==> src/rtl/imem_pkg.sv <==
// ============================================================================
// Module  : imem_pkg
// Purpose : Constants and state encoding shared by the instruction-memory
//           loader and readout engines.
// Rev     : 1.0  initial release
// ============================================================================
`default_nettype none

package imem_pkg;

    localparam int DEPTH = 8;
    localparam int AW    = 3;
    localparam int DW    = 8;

    // Program terminator byte recognised by both loader and readout.
    localparam logic [7:0] TERMINATOR = 8'hFF;

    typedef enum logic [2:0] {
        ST_IDLE  = 3'd0,
        ST_ISSUE = 3'd1,
        ST_CAPT  = 3'd2,
        ST_SEND  = 3'd3,
        ST_DONE  = 3'd4
    } imem_state_t;

endpackage

`default_nettype wire

==> src/rtl/imem_readout.sv <==
// ============================================================================
// Module  : imem_readout
// Purpose : Sweeps the instruction memory from address 0 through its
//           synchronous read port and streams each byte out on a
//           valid/ready interface; optionally stops after an all-ones byte.
// Rev     : 1.0  initial release
// ============================================================================
`default_nettype none

module imem_readout
    import imem_pkg::imem_state_t,
           imem_pkg::ST_IDLE,
           imem_pkg::ST_ISSUE,
           imem_pkg::ST_CAPT,
           imem_pkg::ST_SEND,
           imem_pkg::ST_DONE;
#(
    parameter int DEPTH      = imem_pkg::DEPTH,
    parameter int AW         = imem_pkg::AW,
    parameter int DW         = imem_pkg::DW,
    parameter int STOP_ON_FF = 1
) (
    input  logic          clk,
    input  logic          rst_n,
    input  logic          start,
    output logic          mem_rd_en,
    output logic [AW-1:0] mem_addr,
    input  logic [DW-1:0] mem_rdata,
    output logic [DW-1:0] out_data,
    output logic          out_valid,
    input  logic          out_ready,
    output logic          busy,
    output logic          done,
    output logic [AW:0]   count
);

    // Address width has to cover exactly the memory depth; the sweep
    // terminates on the last address instead of wrapping.
    generate
        if (AW != $clog2(DEPTH)) begin : g_bad_aw
            $error("imem_readout: AW must equal clog2(DEPTH)");
        end
    endgenerate

    localparam logic [AW-1:0] LAST_ADDR = AW'(DEPTH - 1);
    localparam logic [DW-1:0] ALL_ONES  = {DW{1'b1}};

    imem_state_t   state, state_nxt;
    logic [AW-1:0] addr, addr_nxt;
    logic [AW:0]   count_r, count_nxt;
    logic [DW-1:0] data_reg, data_nxt;

    logic          handshake;
    logic          last_byte;

    assign handshake = (state == ST_SEND) && out_ready;
    assign last_byte = (addr == LAST_ADDR) ||
                       ((STOP_ON_FF != 0) && (data_reg == ALL_ONES));

    // State, address, byte counter and one-deep output register.
    always_ff @(posedge clk) begin
        if (!rst_n) begin
            state    <= ST_IDLE;
            addr     <= '0;
            count_r  <= '0;
            data_reg <= '0;
        end else begin
            state    <= state_nxt;
            addr     <= addr_nxt;
            count_r  <= count_nxt;
            data_reg <= data_nxt;
        end
    end

    // Next-state and datapath update: one read, one capture, one send per byte.
    always_comb begin
        state_nxt = state;
        addr_nxt  = addr;
        count_nxt = count_r;
        data_nxt  = data_reg;
        case (state)
            ST_IDLE: begin
                if (start) begin
                    addr_nxt  = '0;
                    count_nxt = '0;
                    state_nxt = ST_ISSUE;
                end
            end
            ST_ISSUE: begin
                state_nxt = ST_CAPT;
            end
            ST_CAPT: begin
                data_nxt  = mem_rdata;
                state_nxt = ST_SEND;
            end
            ST_SEND: begin
                if (handshake) begin
                    count_nxt = count_r + (AW+1)'(1);
                    if (last_byte) begin
                        state_nxt = ST_DONE;
                    end else begin
                        addr_nxt  = addr + AW'(1);
                        state_nxt = ST_ISSUE;
                    end
                end
            end
            ST_DONE: begin
                state_nxt = ST_IDLE;
            end
            default: begin
                state_nxt = ST_IDLE;
            end
        endcase
    end

    assign mem_rd_en = (state == ST_ISSUE);
    assign mem_addr  = addr;
    assign out_data  = data_reg;
    assign out_valid = (state == ST_SEND);
    assign busy      = (state != ST_IDLE);
    assign done      = (state == ST_DONE);
    assign count     = count_r;

endmodule

`default_nettype wire

==> config.mk <==
export PLATFORM = asap7
export DESIGN_NAME = imem_readout
export DESIGN_NICKNAME = d
export VERILOG_FILES = /design/src/rtl/imem_pkg.sv /design/src/rtl/imem_readout.sv
export SDC_FILE = /design/constraint.sdc
export NUM_CORES = 1
export LEC_CHECK = 0
export BUFFER_PORTS_ARGS = -buffer_cell BUFx2_ASAP7_75t_R
export CAP_MARGIN = 20
export CELL_PAD_IN_SITES_DETAIL_PLACEMENT = 0
export CELL_PAD_IN_SITES_GLOBAL_PLACEMENT = 1
export CORE_MARGIN = 1
export CORE_UTILIZATION = 40
export CORNER = BC
export DETAILED_ROUTE_END_ITERATION = 16
export PLACE_DENSITY_LB_ADDON = 0.1
export RECOVER_POWER = 50
export SYNTH_ARGS = -nofsm -noshare
export SYNTH_HDL_FRONTEND = slang
export SYNTH_SLANG_ARGS = --single-unit
==> constraint.sdc <==
# times in ps, capacitances in fF
create_clock -name clk -period 217 [get_ports clk]
set_input_delay 0 -clock clk [delete_from_list [all_inputs] [get_ports clk]]
set_output_delay 0 -clock clk [all_outputs]
set_load 0.5 [all_outputs]
==> impl_metrics.csv, run 1 <==
group,metric,value,unit
synth,syn_inst,112,
floorplan,die_x,7.93,µm
clock_tree,cts-root-buf,"BUFx2",
timing,skew,2.39,ps
synth,synth_cell_types,25,
global_routing,grt_pass1_vias,1125,
clock_tree,cts_sinks,18,
timing,relSlewSlack,70.5,%
timing,fin_tns_setup,0,ps
timing,grt_setup_unrepaired,"false",
drt,firstDrtPassIters,2,
drt,post_drt_wl_per_cell,1.32,µm
final_layout,regArea,5.25,µm²
clock_tree,cts_tree,"built",
drt,dr_wl_m3,109,µm
setup_path,cp-start-kind,"register",
final_layout,fillCellCount,202,
final_layout,area_delta_synth_final,31.9,%
synth,ys_seq_area_share,37.3,%
clock_tree,clk_path_buf_depth,2,
placed_design,place_congestion,0.480,
setup_path,worstSetupPathType,"reg -> reg",
setup_path,cp_max_fo,16,
final_layout,multi_input_area,7.07,µm²
synth,netlist_area,14.1,µm²
final_layout,antenna_cells,0,
clock_tree,clk_pin_slew,24,ps
power,peakVddDrop,0.00909,V
drt,drcViolationCount,0,
floorplan,die_h,7.93,µm
floorplan,rows,21,
drt,wirelength,267,µm
clock_tree,cts_buffers,3,
power,switching_share,28.2,%
synth,yosys_warnings,1,
power,p_int,203,µW
power,power_leakage,0.0111,µW
final_layout,final_nets,173,
drt,drt-m2-wl,105,µm
status,outcome,"complete, no violations",
power,power_switching,79.7,µW
clock_tree,clock_latency,33,ps
global_routing,grt_max_degree,23,
global_routing,track_usage,5.65,%
placed_design,io_buffers,30,
timing,post-route-period-util,82.5,%
timing,slew_violations,0,
timing,whs,7.64,ps
setup_path,cp.required,243,ps
synth,syn_nets,124,
global_routing,grt_first_pass_wirelength,443,µm
setup_path,end_kind,"register",
worst_hold_path,holdCritPathClass,"in -> reg",
timing,maxClockFrequency,5.59,GHz
floorplan,coreArea,33.4,µm²
power,power_density,15200,nW/µm²
job,cap_violations,0,
power,p_seq_share,52.0,%
clock_tree,post-cts-setup-buffers,0,
placed_design,hpwl,202,µm
floorplan,io_pins,31,
drt,drtAntennaViolNets,0,
timing,setup_viol,0,
final_layout,drive_gt1_share,50.6,%
synth,avgSynthCellArea,0.126,µm²
floorplan,dieArea,62.9,µm²
global_routing,grt_overflow,0,
drt,vias_per_cell,5.85,
timing,finalCriticalPeriod,179,ps
setup_path,cp.arrival,205,ps
drt,drt_first_iter_violations,28,
clock_tree,postCtsHoldBufs,20,
timing,worst_pin_slew,94.3,ps
floorplan,start_util,42.2,%
clock_tree,cts.htree.levels,1,
drt,vias,1182,
power,clock_power_share,24.9,%
synth,synth_seq_cells,18,
clock_tree,cts_resized,0,
drt,wl_m4,33,µm
timing,finalHoldViolCount,0,
power,combPwrFrac,23.0,%
critical path, stage by stage, from the launching register on:
cell,delay [ps]
DFFHQNx1,59
INVx1,14
OR3x1,55
NAND2x1,17
OA211x2,21
metal layers:
layer  global-route usage, %  part of all wire, %
M7                         0                    0
M5                      3.29                  6.7
M3                      9.51                   41
M4                      3.03                   12
M6                         0                    0
M2                      12.3                   39
logic make-up after synthesis:
logic type	share of synthesized area, %
buf+inv	12.5
simple gates	28.6
compound gates	21.6
flops	37.3
path summary, 6_finish.rpt:
check	start	end	slack [ps]	depth (start not counted)
worst min-delay path	mem_rdata[0]	out_data[0]$_SDFFE_PN0P_	8	4
worst min register to register	mem_addr[2]$_SDFFE_PN0P_	mem_addr[2]$_SDFFE_PN0P_	52	2
worst max register to register	state[2]$_SDFFE_PN0P_	out_data[3]$_SDFFE_PN0P_	38	4
worst max-delay path	state[2]$_SDFFE_PN0P_	out_data[3]$_SDFFE_PN0P_	38	4
cell usage after synthesis:
| cell | count | area, µm² |
|---|---|---|
| AO211x2 | 1 | 0.233 |
| OR3x1 | 5 | 0.437 |
| BUFx6f | 3 | 0.437 |
| AO21x2 | 1 | 0.102 |
| AND4x1 | 8 | 0.816 |
| AND5x1 | 2 | 0.233 |
| NOR2x1 | 3 | 0.262 |
| OA21x2 | 3 | 0.306 |
| INVx1 | 19 | 0.831 |
| BUFx2 | 2 | 0.146 |
| OR2x2 | 2 | 0.175 |
| OR4x1 | 2 | 0.204 |
| OR4x2 | 2 | 0.233 |
| BUFx3 | 1 | 0.0875 |
| AO21x1 | 2 | 0.175 |
| BUFx4f | 1 | 0.117 |
| AO22x1 | 1 | 0.131 |
| AND2x2 | 1 | 0.0875 |
| AND3x1 | 8 | 0.700 |
| INVx3 | 2 | 0.146 |
| NAND2x1 | 10 | 0.875 |
| AO31x2 | 3 | 0.700 |
| OA211x2 | 11 | 1.28 |
| DFFHQNx1 | 18 | 5.25 |
| OAI21x1 | 1 | 0.117 |
area by class of cell:
cell class | count | share of cell area (%)
tap | 42 | 6.59
clock buffer | 4 | 1.81
sequential | 18 | 28.3
timing repair buffer | 51 | 20.0
multi-input combinational | 66 | 38.1
inverter | 21 | 5.26
registers in the layout, summed over array words and instances (netlist names):
register / count
out_data: 8
mem_addr: 3
count: 4
state: 3
cells in the final DEF (no fill, tap or decap), drive strengths merged:
cell    synthesis  final
OR4             4      4
NOR2            3      3
AND4            8      8
OR2             2      2
AO211           1      1
AO31            3      3
OA21            3      3
AO21            3      3
AND5            2      2
NAND2          10     10
AO22            1      1
AND2            1      1
OAI21           1      1
OR3             5      5
INV            21     21
OA211          11     11
DFFHQN         18     18
AND3            8      8
BUF             7     55
through the flow:
stage               cells  power, µW  setup WS [ps]  util (%)  cell area [µm²]
floorplan             112        198           54.4         -             14.1
global placement      178        210           37.1      50.3             16.8
detailed placement    178        210           36.9      50.3             16.8
CTS                   202        284           38.6      55.7             18.6
global route          202        292           31.7      55.7             18.6
finish                202        283           38.0      55.7             18.6
power by group through the flow:
stage,Clock [µW],Combinational [µW],Sequential [µW]
4_1_cts,71.5,65.7,147
6_report,70.5,65.2,147
3_3_place_gp,0,58.0,152
5_1_grt,75.2,68.7,148
2_1_floorplan,0,47.9,150
3_5_place_dp,0,58.0,152
Note: power is estimated with default switching activity, not from simulation.
==> inputs of run 2 (changes only) <==
--- a/config.mk
+++ b/config.mk
@@ -5,12 +5,13 @@
 export SDC_FILE = /design/constraint.sdc
 export NUM_CORES = 1
 export LEC_CHECK = 0
+export ABC_AREA = 1
 export BUFFER_PORTS_ARGS = -buffer_cell BUFx2_ASAP7_75t_R
 export CAP_MARGIN = 20
 export CELL_PAD_IN_SITES_DETAIL_PLACEMENT = 0
 export CELL_PAD_IN_SITES_GLOBAL_PLACEMENT = 1
 export CORE_MARGIN = 1
-export CORE_UTILIZATION = 40
+export CORE_UTILIZATION = 41
 export CORNER = BC
 export DETAILED_ROUTE_END_ITERATION = 16
 export PLACE_DENSITY_LB_ADDON = 0.1
==> constraint.sdc (replaced) <==
# times in ps, capacitances in fF
create_clock -name clk -period 166 [get_ports clk]
set_input_delay 0 -clock clk [delete_from_list [all_inputs] [get_ports clk]]
set_output_delay 0 -clock clk [all_outputs]
set_load 0.5 [all_outputs]
==> impl_metrics.csv, run 2 <==
group,metric,value,unit
synth,ys_seq_area_share,33.4,%
setup_path,cp_max_fo,4,
timing,fin_ws,-2.10,ps
synth,synth_top_area_share,33.4,%
clock_tree,cts_sinks,18,
final_layout,drive_gt1_share,52.2,%
clock_tree,clk_pin_slew,26,ps
synth,syn_nets,138,
power,switching_share,33.3,%
power,clock_power_share,19.7,%
placed_design,placedCellCount,211,
power,power_density,22500,nW/µm²
drt,dr_wl_m3,149,µm
drt,vias,1217,
synth,avgSynthCellArea,0.125,µm²
setup_path,cp.required,192,ps
setup_path,cp.arrival,194,ps
final_layout,largest_register_ffs,8,
placed_design,io_buffers,30,
synth,synthTopCellsByArea,"DFFHQNx1 (33%), INVx1 (6.4%), NAND3x1 (6.1%)",
final_layout,area_delta_synth_final,36.8,%
placed_design,place_congestion,0.467,
synth,synth_cell_types,25,
floorplan,die_h,8.19,µm
timing,skew,2.93,ps
timing,worst_pin_slew,42.1,ps
power,p_int,322,µW
setup_path,reg2reg_from,"state[2]$_SDFFE_PN0P_",
synth,yosysMostFrequentCell,"INVx1",
setup_path,worstSetupPathType,"reg -> reg",
final_layout,final_nets,191,
clock_tree,clock_latency,34,ps
clock_tree,cts_tree,"built",
final_layout,postLayoutCellArea,21.5,µm²
global_routing,track_usage,6.18,%
worst_hold_path,holdCritPathClass,"in -> reg",
final_layout,regArea,5.28,µm²
timing,finalHoldViolCount,0,
drt,drtAntennaViolNets,0,
clock_tree,cts-root-buf,"BUFx2",
floorplan,coreArea,36.6,µm²
final_layout,multi_input_area,8.85,µm²
clock_tree,cts_buffers,3,
synth,yosys-top-cells-count,"INVx1 (23), DFFHQNx1 (18), OR4x1 (9)",
placed_design,dpl_cell_area,20.2,µm²
final_layout,antenna_cells,0,
timing,setup_viol,4,
floorplan,rows,22,
status,violations,"negative setup slack",
synth,synth_seq_cells,18,
worst_hold_path,min-delay-start,"mem_rdata[1]",
synth,ys.flop_type,"DFFHQNx1",
timing,relSlewSlack,86.9,%
global_routing,grt_pass1_vias,1286,
timing,maxClockFrequency,5.95,GHz
timing,post-route-period-util,101,%
status,outcome,"finished, violations left",
power,p_seq_share,41.2,%
setup_path,crit_start,"state[2]$_SDFFE_PN0P_",
final_layout,final_cells,222,
power,combPwrFrac,39.1,%
drt,wirelength,307,µm
setup_path,end_kind,"register",
synth,async_flop_share,0,%
final_layout,postLayoutCoreUtil,58.9,%
power,peakVddDrop,0.00590,V
timing,fin_tns_setup,-5.89,ps
timing,grt_setup_unrepaired,"true",
power,power_leakage,0.0144,µW
clock_tree,clk_path_buf_depth,2,
timing,whs,1.91,ps
drt,firstDrtPassIters,2,
synth,syn_inst,126,
placed_design,hpwl,244,µm
clock_tree,cts.htree.levels,1,
floorplan,dieArea,67.1,µm²
drt,drt_first_iter_violations,21,
timing,finalCriticalPeriod,168,ps
final_layout,fillCellCount,219,
drt,drt-m2-wl,121,µm
synth,netlist_area,15.7,µm²
final_layout,final_common_cell,"BUFx2",
job,cap_violations,0,
floorplan,io_pins,31,
synth,yosysTopAreaCell,"DFFHQNx1",
drt,drcViolationCount,0,
floorplan,start_util,43.0,%
global_routing,grt_first_pass_wirelength,534,µm
setup_path,cp-start-kind,"register",
drt,vias_per_cell,5.48,
drt,wl_m4,19,µm
global_routing,grt_overflow,0,
synth,yosys_warnings,1,
global_routing,grt_max_degree,14,
power,power_switching,161,µW
final_layout,mostFrequentLayoutCells,"BUFx2 (33), INVx1 (23), BUFx3 (18), DFFHQNx1 (16), OR4x1 (9)",
drt,post_drt_wl_per_cell,1.38,µm
floorplan,die_x,8.19,µm
timing,slew_violations,0,
-- run 2: cell types whose count changed after synthesis, moves of 5 or more --
cell	previous run	this run
AND3x1	8	3
AND4x1	8	0
AOI21x1	0	5
NAND2x2	0	6
NAND3x1	0	6
NOR2x1	3	8
OR3x1	5	0
OR4x1	2	9
-- run 2: worst max-delay path, stage by stage, from the launching register on --
cell	delay (ps)
DFFHQNx2	50
BUFx6f	17
NAND2x2	11
NOR2x2	11
NAND2x2	12
NAND2x2	10
NOR2x2	12
BUFx6f	16
NAND3x1	8
AOI21x1	9
-- run 2: layout make-up --
type	instances	area share [%]
Clock buffer	4	1.56
Inverter	27	5.96
Multi-Input combinational cell	76	41.1
Sequential cell	18	24.5
Tap cell	44	5.96
Timing Repair Buffer	53	20.9
-- run 2: layer usage --
layer / vias to the layer above / GRT usage, % / part of all wire, %
M1: 509 / - / -
M2: 630 / 13.1 / 39
M3: 57 / 12.3 / 49
M4: 21 / 1.97 / 6.2
M5: 0 / 2.90 / 5.2
M6: 0 / 0 / 0
M7: - / 0 / 0
-- run 2: power by group through the flow --
stage          clock [µW]  sequential, µW  combinational, µW
6_report             95.0             199                189
3_5_place_dp            0             206                172
4_1_cts              96.3             200                183
2_1_floorplan           0             204                118
3_3_place_gp            0             206                171
5_1_grt              98.8             201                197
-- run 2: worst paths after layout --
| check | end | slack, ps | cells past startpoint |
|---|---|---|---|
| min | out_data[1]$_SDFFE_PN0P_ | 2 | 3 |
| min reg2reg | mem_addr[2]$_SDFFE_PN0P_ | 37 | 1 |
| max reg2reg | mem_addr[1]$_SDFFE_PN0P_ | -2 | 9 |
| max | mem_addr[1]$_SDFFE_PN0P_ | -2 | 9 |
-- run 2: timing repair --
action / CTS / global route
hold buffers: 1 / 0
hold endpoints to repair: 3 / 0
endpoints found under the setup margin: 5 / 7
pin swaps: 4 / 3
gates resized for setup: 2 / 4
setup buffers: 4 / 2
-- run 2: cell families (layout without fill, tap and decap cells) --
kind of cell	after synthesis	in the layout	synth area share (%)
AOI/OAI and AO/OA	23	23	15.8
xor gates and xnor gates	3	3	3.06
buffers and inverters	32	84	11.2
DFF	18	18	33.4
and+or+nand+nor	50	50	36.6
-- run 2: through the flow --
| stage | setup slack, ps | power, µW |
|---|---|---|
| 2_1_floorplan | -6.04 | 322 |
| 4_1_cts | -0.735 | 479 |
| 5_1_grt | -9.68 | 496 |
| 3_3_place_gp | -0.414 | 378 |
| 6_report | -2.10 | 483 |
| 3_5_place_dp | -2.25 | 379 |
==> inputs of run 3 (changes only) <==
--- a/config.mk
+++ b/config.mk
@@ -11,9 +11,10 @@
 export CELL_PAD_IN_SITES_DETAIL_PLACEMENT = 0
 export CELL_PAD_IN_SITES_GLOBAL_PLACEMENT = 1
 export CORE_MARGIN = 1
-export CORE_UTILIZATION = 41
+export CORE_UTILIZATION = 44
 export CORNER = BC
 export DETAILED_ROUTE_END_ITERATION = 16
+export GPL_ROUTABILITY_DRIVEN = 0
 export PLACE_DENSITY_LB_ADDON = 0.1
 export RECOVER_POWER = 50
 export SYNTH_ARGS = -nofsm -noshare
==> constraint.sdc (replaced) <==
# times in ps, capacitances in fF
create_clock -name clk -period 210 [get_ports clk]
set_input_delay 0 -clock clk [delete_from_list [all_inputs] [get_ports clk]]
set_output_delay 0 -clock clk [all_outputs]
set_load 0.5 [all_outputs]
==> impl_metrics.csv, run 3 (synthesis results as in run 2) <==
group,metric,value,unit
status,outcome,"complete, no violations",
power,clock_power_share,21.6,%
worst_hold_path,holdCritPathClass,"in -> reg",
drt,drcViolationCount,0,
worst_hold_path,min-delay-start,"mem_rdata[1]",
clock_tree,cts_tree,"built",
power,power_density,17900,nW/µm²
timing,finalCriticalPeriod,184,ps
setup_path,worstSetupPathType,"reg -> reg",
global_routing,grt_max_degree,14,
clock_tree,clock_latency,34,ps
power,p_int,226,µW
clock_tree,cts.htree.levels,1,
timing,grt_setup_unrepaired,"false",
timing,setup_viol,0,
setup_path,cp_common_cell,"NAND2x2",
setup_path,cp.required,237,ps
floorplan,coreArea,33.7,µm²
power,switching_share,34.2,%
timing,worst_pin_slew,60.9,ps
final_layout,largest_register_ffs,8,
floorplan,io_pins,31,
timing,fin_ws,25.9,ps
final_layout,drive_gt1_share,44.3,%
floorplan,die_h,7.98,µm
setup_path,worstReg2RegEnd,"count[3]$_SDFFE_PN0P_",
timing,finalHoldViolCount,0,
drt,wirelength,290,µm
setup_path,end_kind,"register",
worst_hold_path,hold_depth,3,
clock_tree,clk_path_buf_depth,2,
setup_path,cp_max_fo,11,
drt,drt-m2-wl,119,µm
final_layout,antenna_cells,0,
floorplan,start_util,46.7,%
global_routing,track_usage,5.96,%
power,power_leakage,0.0118,µW
placed_design,dpl_cell_area,18.8,µm²
global_routing,grt_overflow,0,
final_layout,final_nets,171,
placed_design,place_ws,23.1,ps
setup_path,worstPathCellList,"INVx4 > NAND2x2 > NAND2x2 > INVx2 > NOR2x2 > NAND2x1 > AND3x2",
placed_design,hpwl,236,µm
power,combPwrFrac,32.3,%
floorplan,rows,21,
power,peakVddDrop,0.00448,V
drt,wl_m4,22,µm
final_layout,regArea,5.25,µm²
clock_tree,cts-root-buf,"BUFx2",
floorplan,die_x,7.98,µm
final_layout,multi_input_area,8.72,µm²
drt,dr_wl_m3,128,µm
job,cap_violations,0,
final_layout,area_delta_synth_final,22.2,%
drt,vias,1119,
setup_path,reg2reg_depth,7,
clock_tree,cts_buffers,3,
power,p_seq_share,46.1,%
setup_path,critPathMaxStageDelay,64,ps
setup_path,cp-start-kind,"register",
floorplan,dieArea,63.7,µm²
drt,post_drt_wl_per_cell,1.45,µm
clock_tree,clk_pin_slew,24,ps
timing,relSlewSlack,81.0,%
final_layout,mostFrequentLayoutCells,"BUFx2 (35), INVx1 (23), DFFHQNx1 (18), OR4x1 (9)",
final_layout,fillCellCount,196,
timing,skew,2.78,ps
timing,maxClockFrequency,5.43,GHz
worst_hold_path,hold_end,"out_data[1]$_SDFFE_PN0P_",
setup_path,crit_slowest_cell,"DFFHQNx1",
setup_path,reg2reg_from,"state[0]$_SDFFE_PN0P_",
drt,firstDrtPassIters,2,
setup_path,r2r_slack,26,ps
timing,fin_tns_setup,0,ps
setup_path,cp.arrival,211,ps
drt,vias_per_cell,5.60,
clock_tree,cts_sinks,18,
power,totalPowerFinal,343,µW
global_routing,grt_pass1_vias,1096,
timing,post-route-period-util,87.7,%
global_routing,grt_first_pass_wirelength,467,µm
final_layout,final_common_cell,"BUFx2",
drt,drt_first_iter_violations,2,
final_layout,postLayoutCellArea,19.2,µm²
power,power_switching,118,µW
drt,drtAntennaViolNets,0,
clock_tree,post-cts-setup-buffers,0,
placed_design,io_buffers,30,
timing,slew_violations,0,
run 3: cell count changes in the layout (fill, tap and decap cells not counted), sizes merged:
cell	delta
BUF	-20
run 3: how the worst max path moves through the flow:
stage / from / end / cells after the start
floorplan: state[0]$_SDFFE_PN0P_ / mem_addr[0]$_SDFFE_PN0P_ / 7
global placement: state[0]$_SDFFE_PN0P_ / mem_addr[0]$_SDFFE_PN0P_ / 7
detailed placement: state[0]$_SDFFE_PN0P_ / mem_addr[0]$_SDFFE_PN0P_ / 7
CTS: state[0]$_SDFFE_PN0P_ / count[3]$_SDFFE_PN0P_ / 7
global route: state[2]$_SDFFE_PN0P_ / count[3]$_SDFFE_PN0P_ / 8
finish: state[0]$_SDFFE_PN0P_ / count[3]$_SDFFE_PN0P_ / 7
run 3: through the flow:
stage,cells,util (%),hold WS [ps]
final,200,57.1,2.32
after detailed placement,195,55.9,28.6
after floorplan,126,-,8.90
after global placement,195,55.9,28.4
after CTS,200,57.1,1.66
after global routing,200,57.1,1.52
run 3: cell type report:
cell class	count	area share, %
timing repair buffer	33	12.6
multi-input combinational	76	45.3
inverter	27	6.67
sequential	18	27.3
tap	42	6.37
clock buffer	4	1.74
run 3: routing by layer:
metal  global-route usage [%]  part of all wire, %  vias up
M7                          0                    0        -
M3                       11.5                   44       47
M2                       13.2                   41      582
M4                       2.46                  7.6       21
M5                       2.23                  6.9        0
M6                          0                    0        0
M1                          -                    -      469
run 3: critical path: cells and delay by family (launching register included):
kind          cells  cell delay (ps)
buf+inv           2               29
flops             1               64
simple gates      5               82
run 3: timing repair:
action                    CTS  global route
hold buffers                1             0
resized for setup           0             0
hold endpoints to repair    3             0
run 3: power groups by stage:
| stage | sequential [µW] | combinational [µW] | clock (µW) |
|---|---|---|---|
| 3_5_place_dp | 164 | 112 | 0 |
| 4_1_cts | 158 | 112 | 75.0 |
| 6_report | 158 | 111 | 74.0 |
| 3_3_place_gp | 163 | 111 | 0 |
| 2_1_floorplan | 161 | 93.3 | 0 |
| 5_1_grt | 159 | 117 | 78.8 |
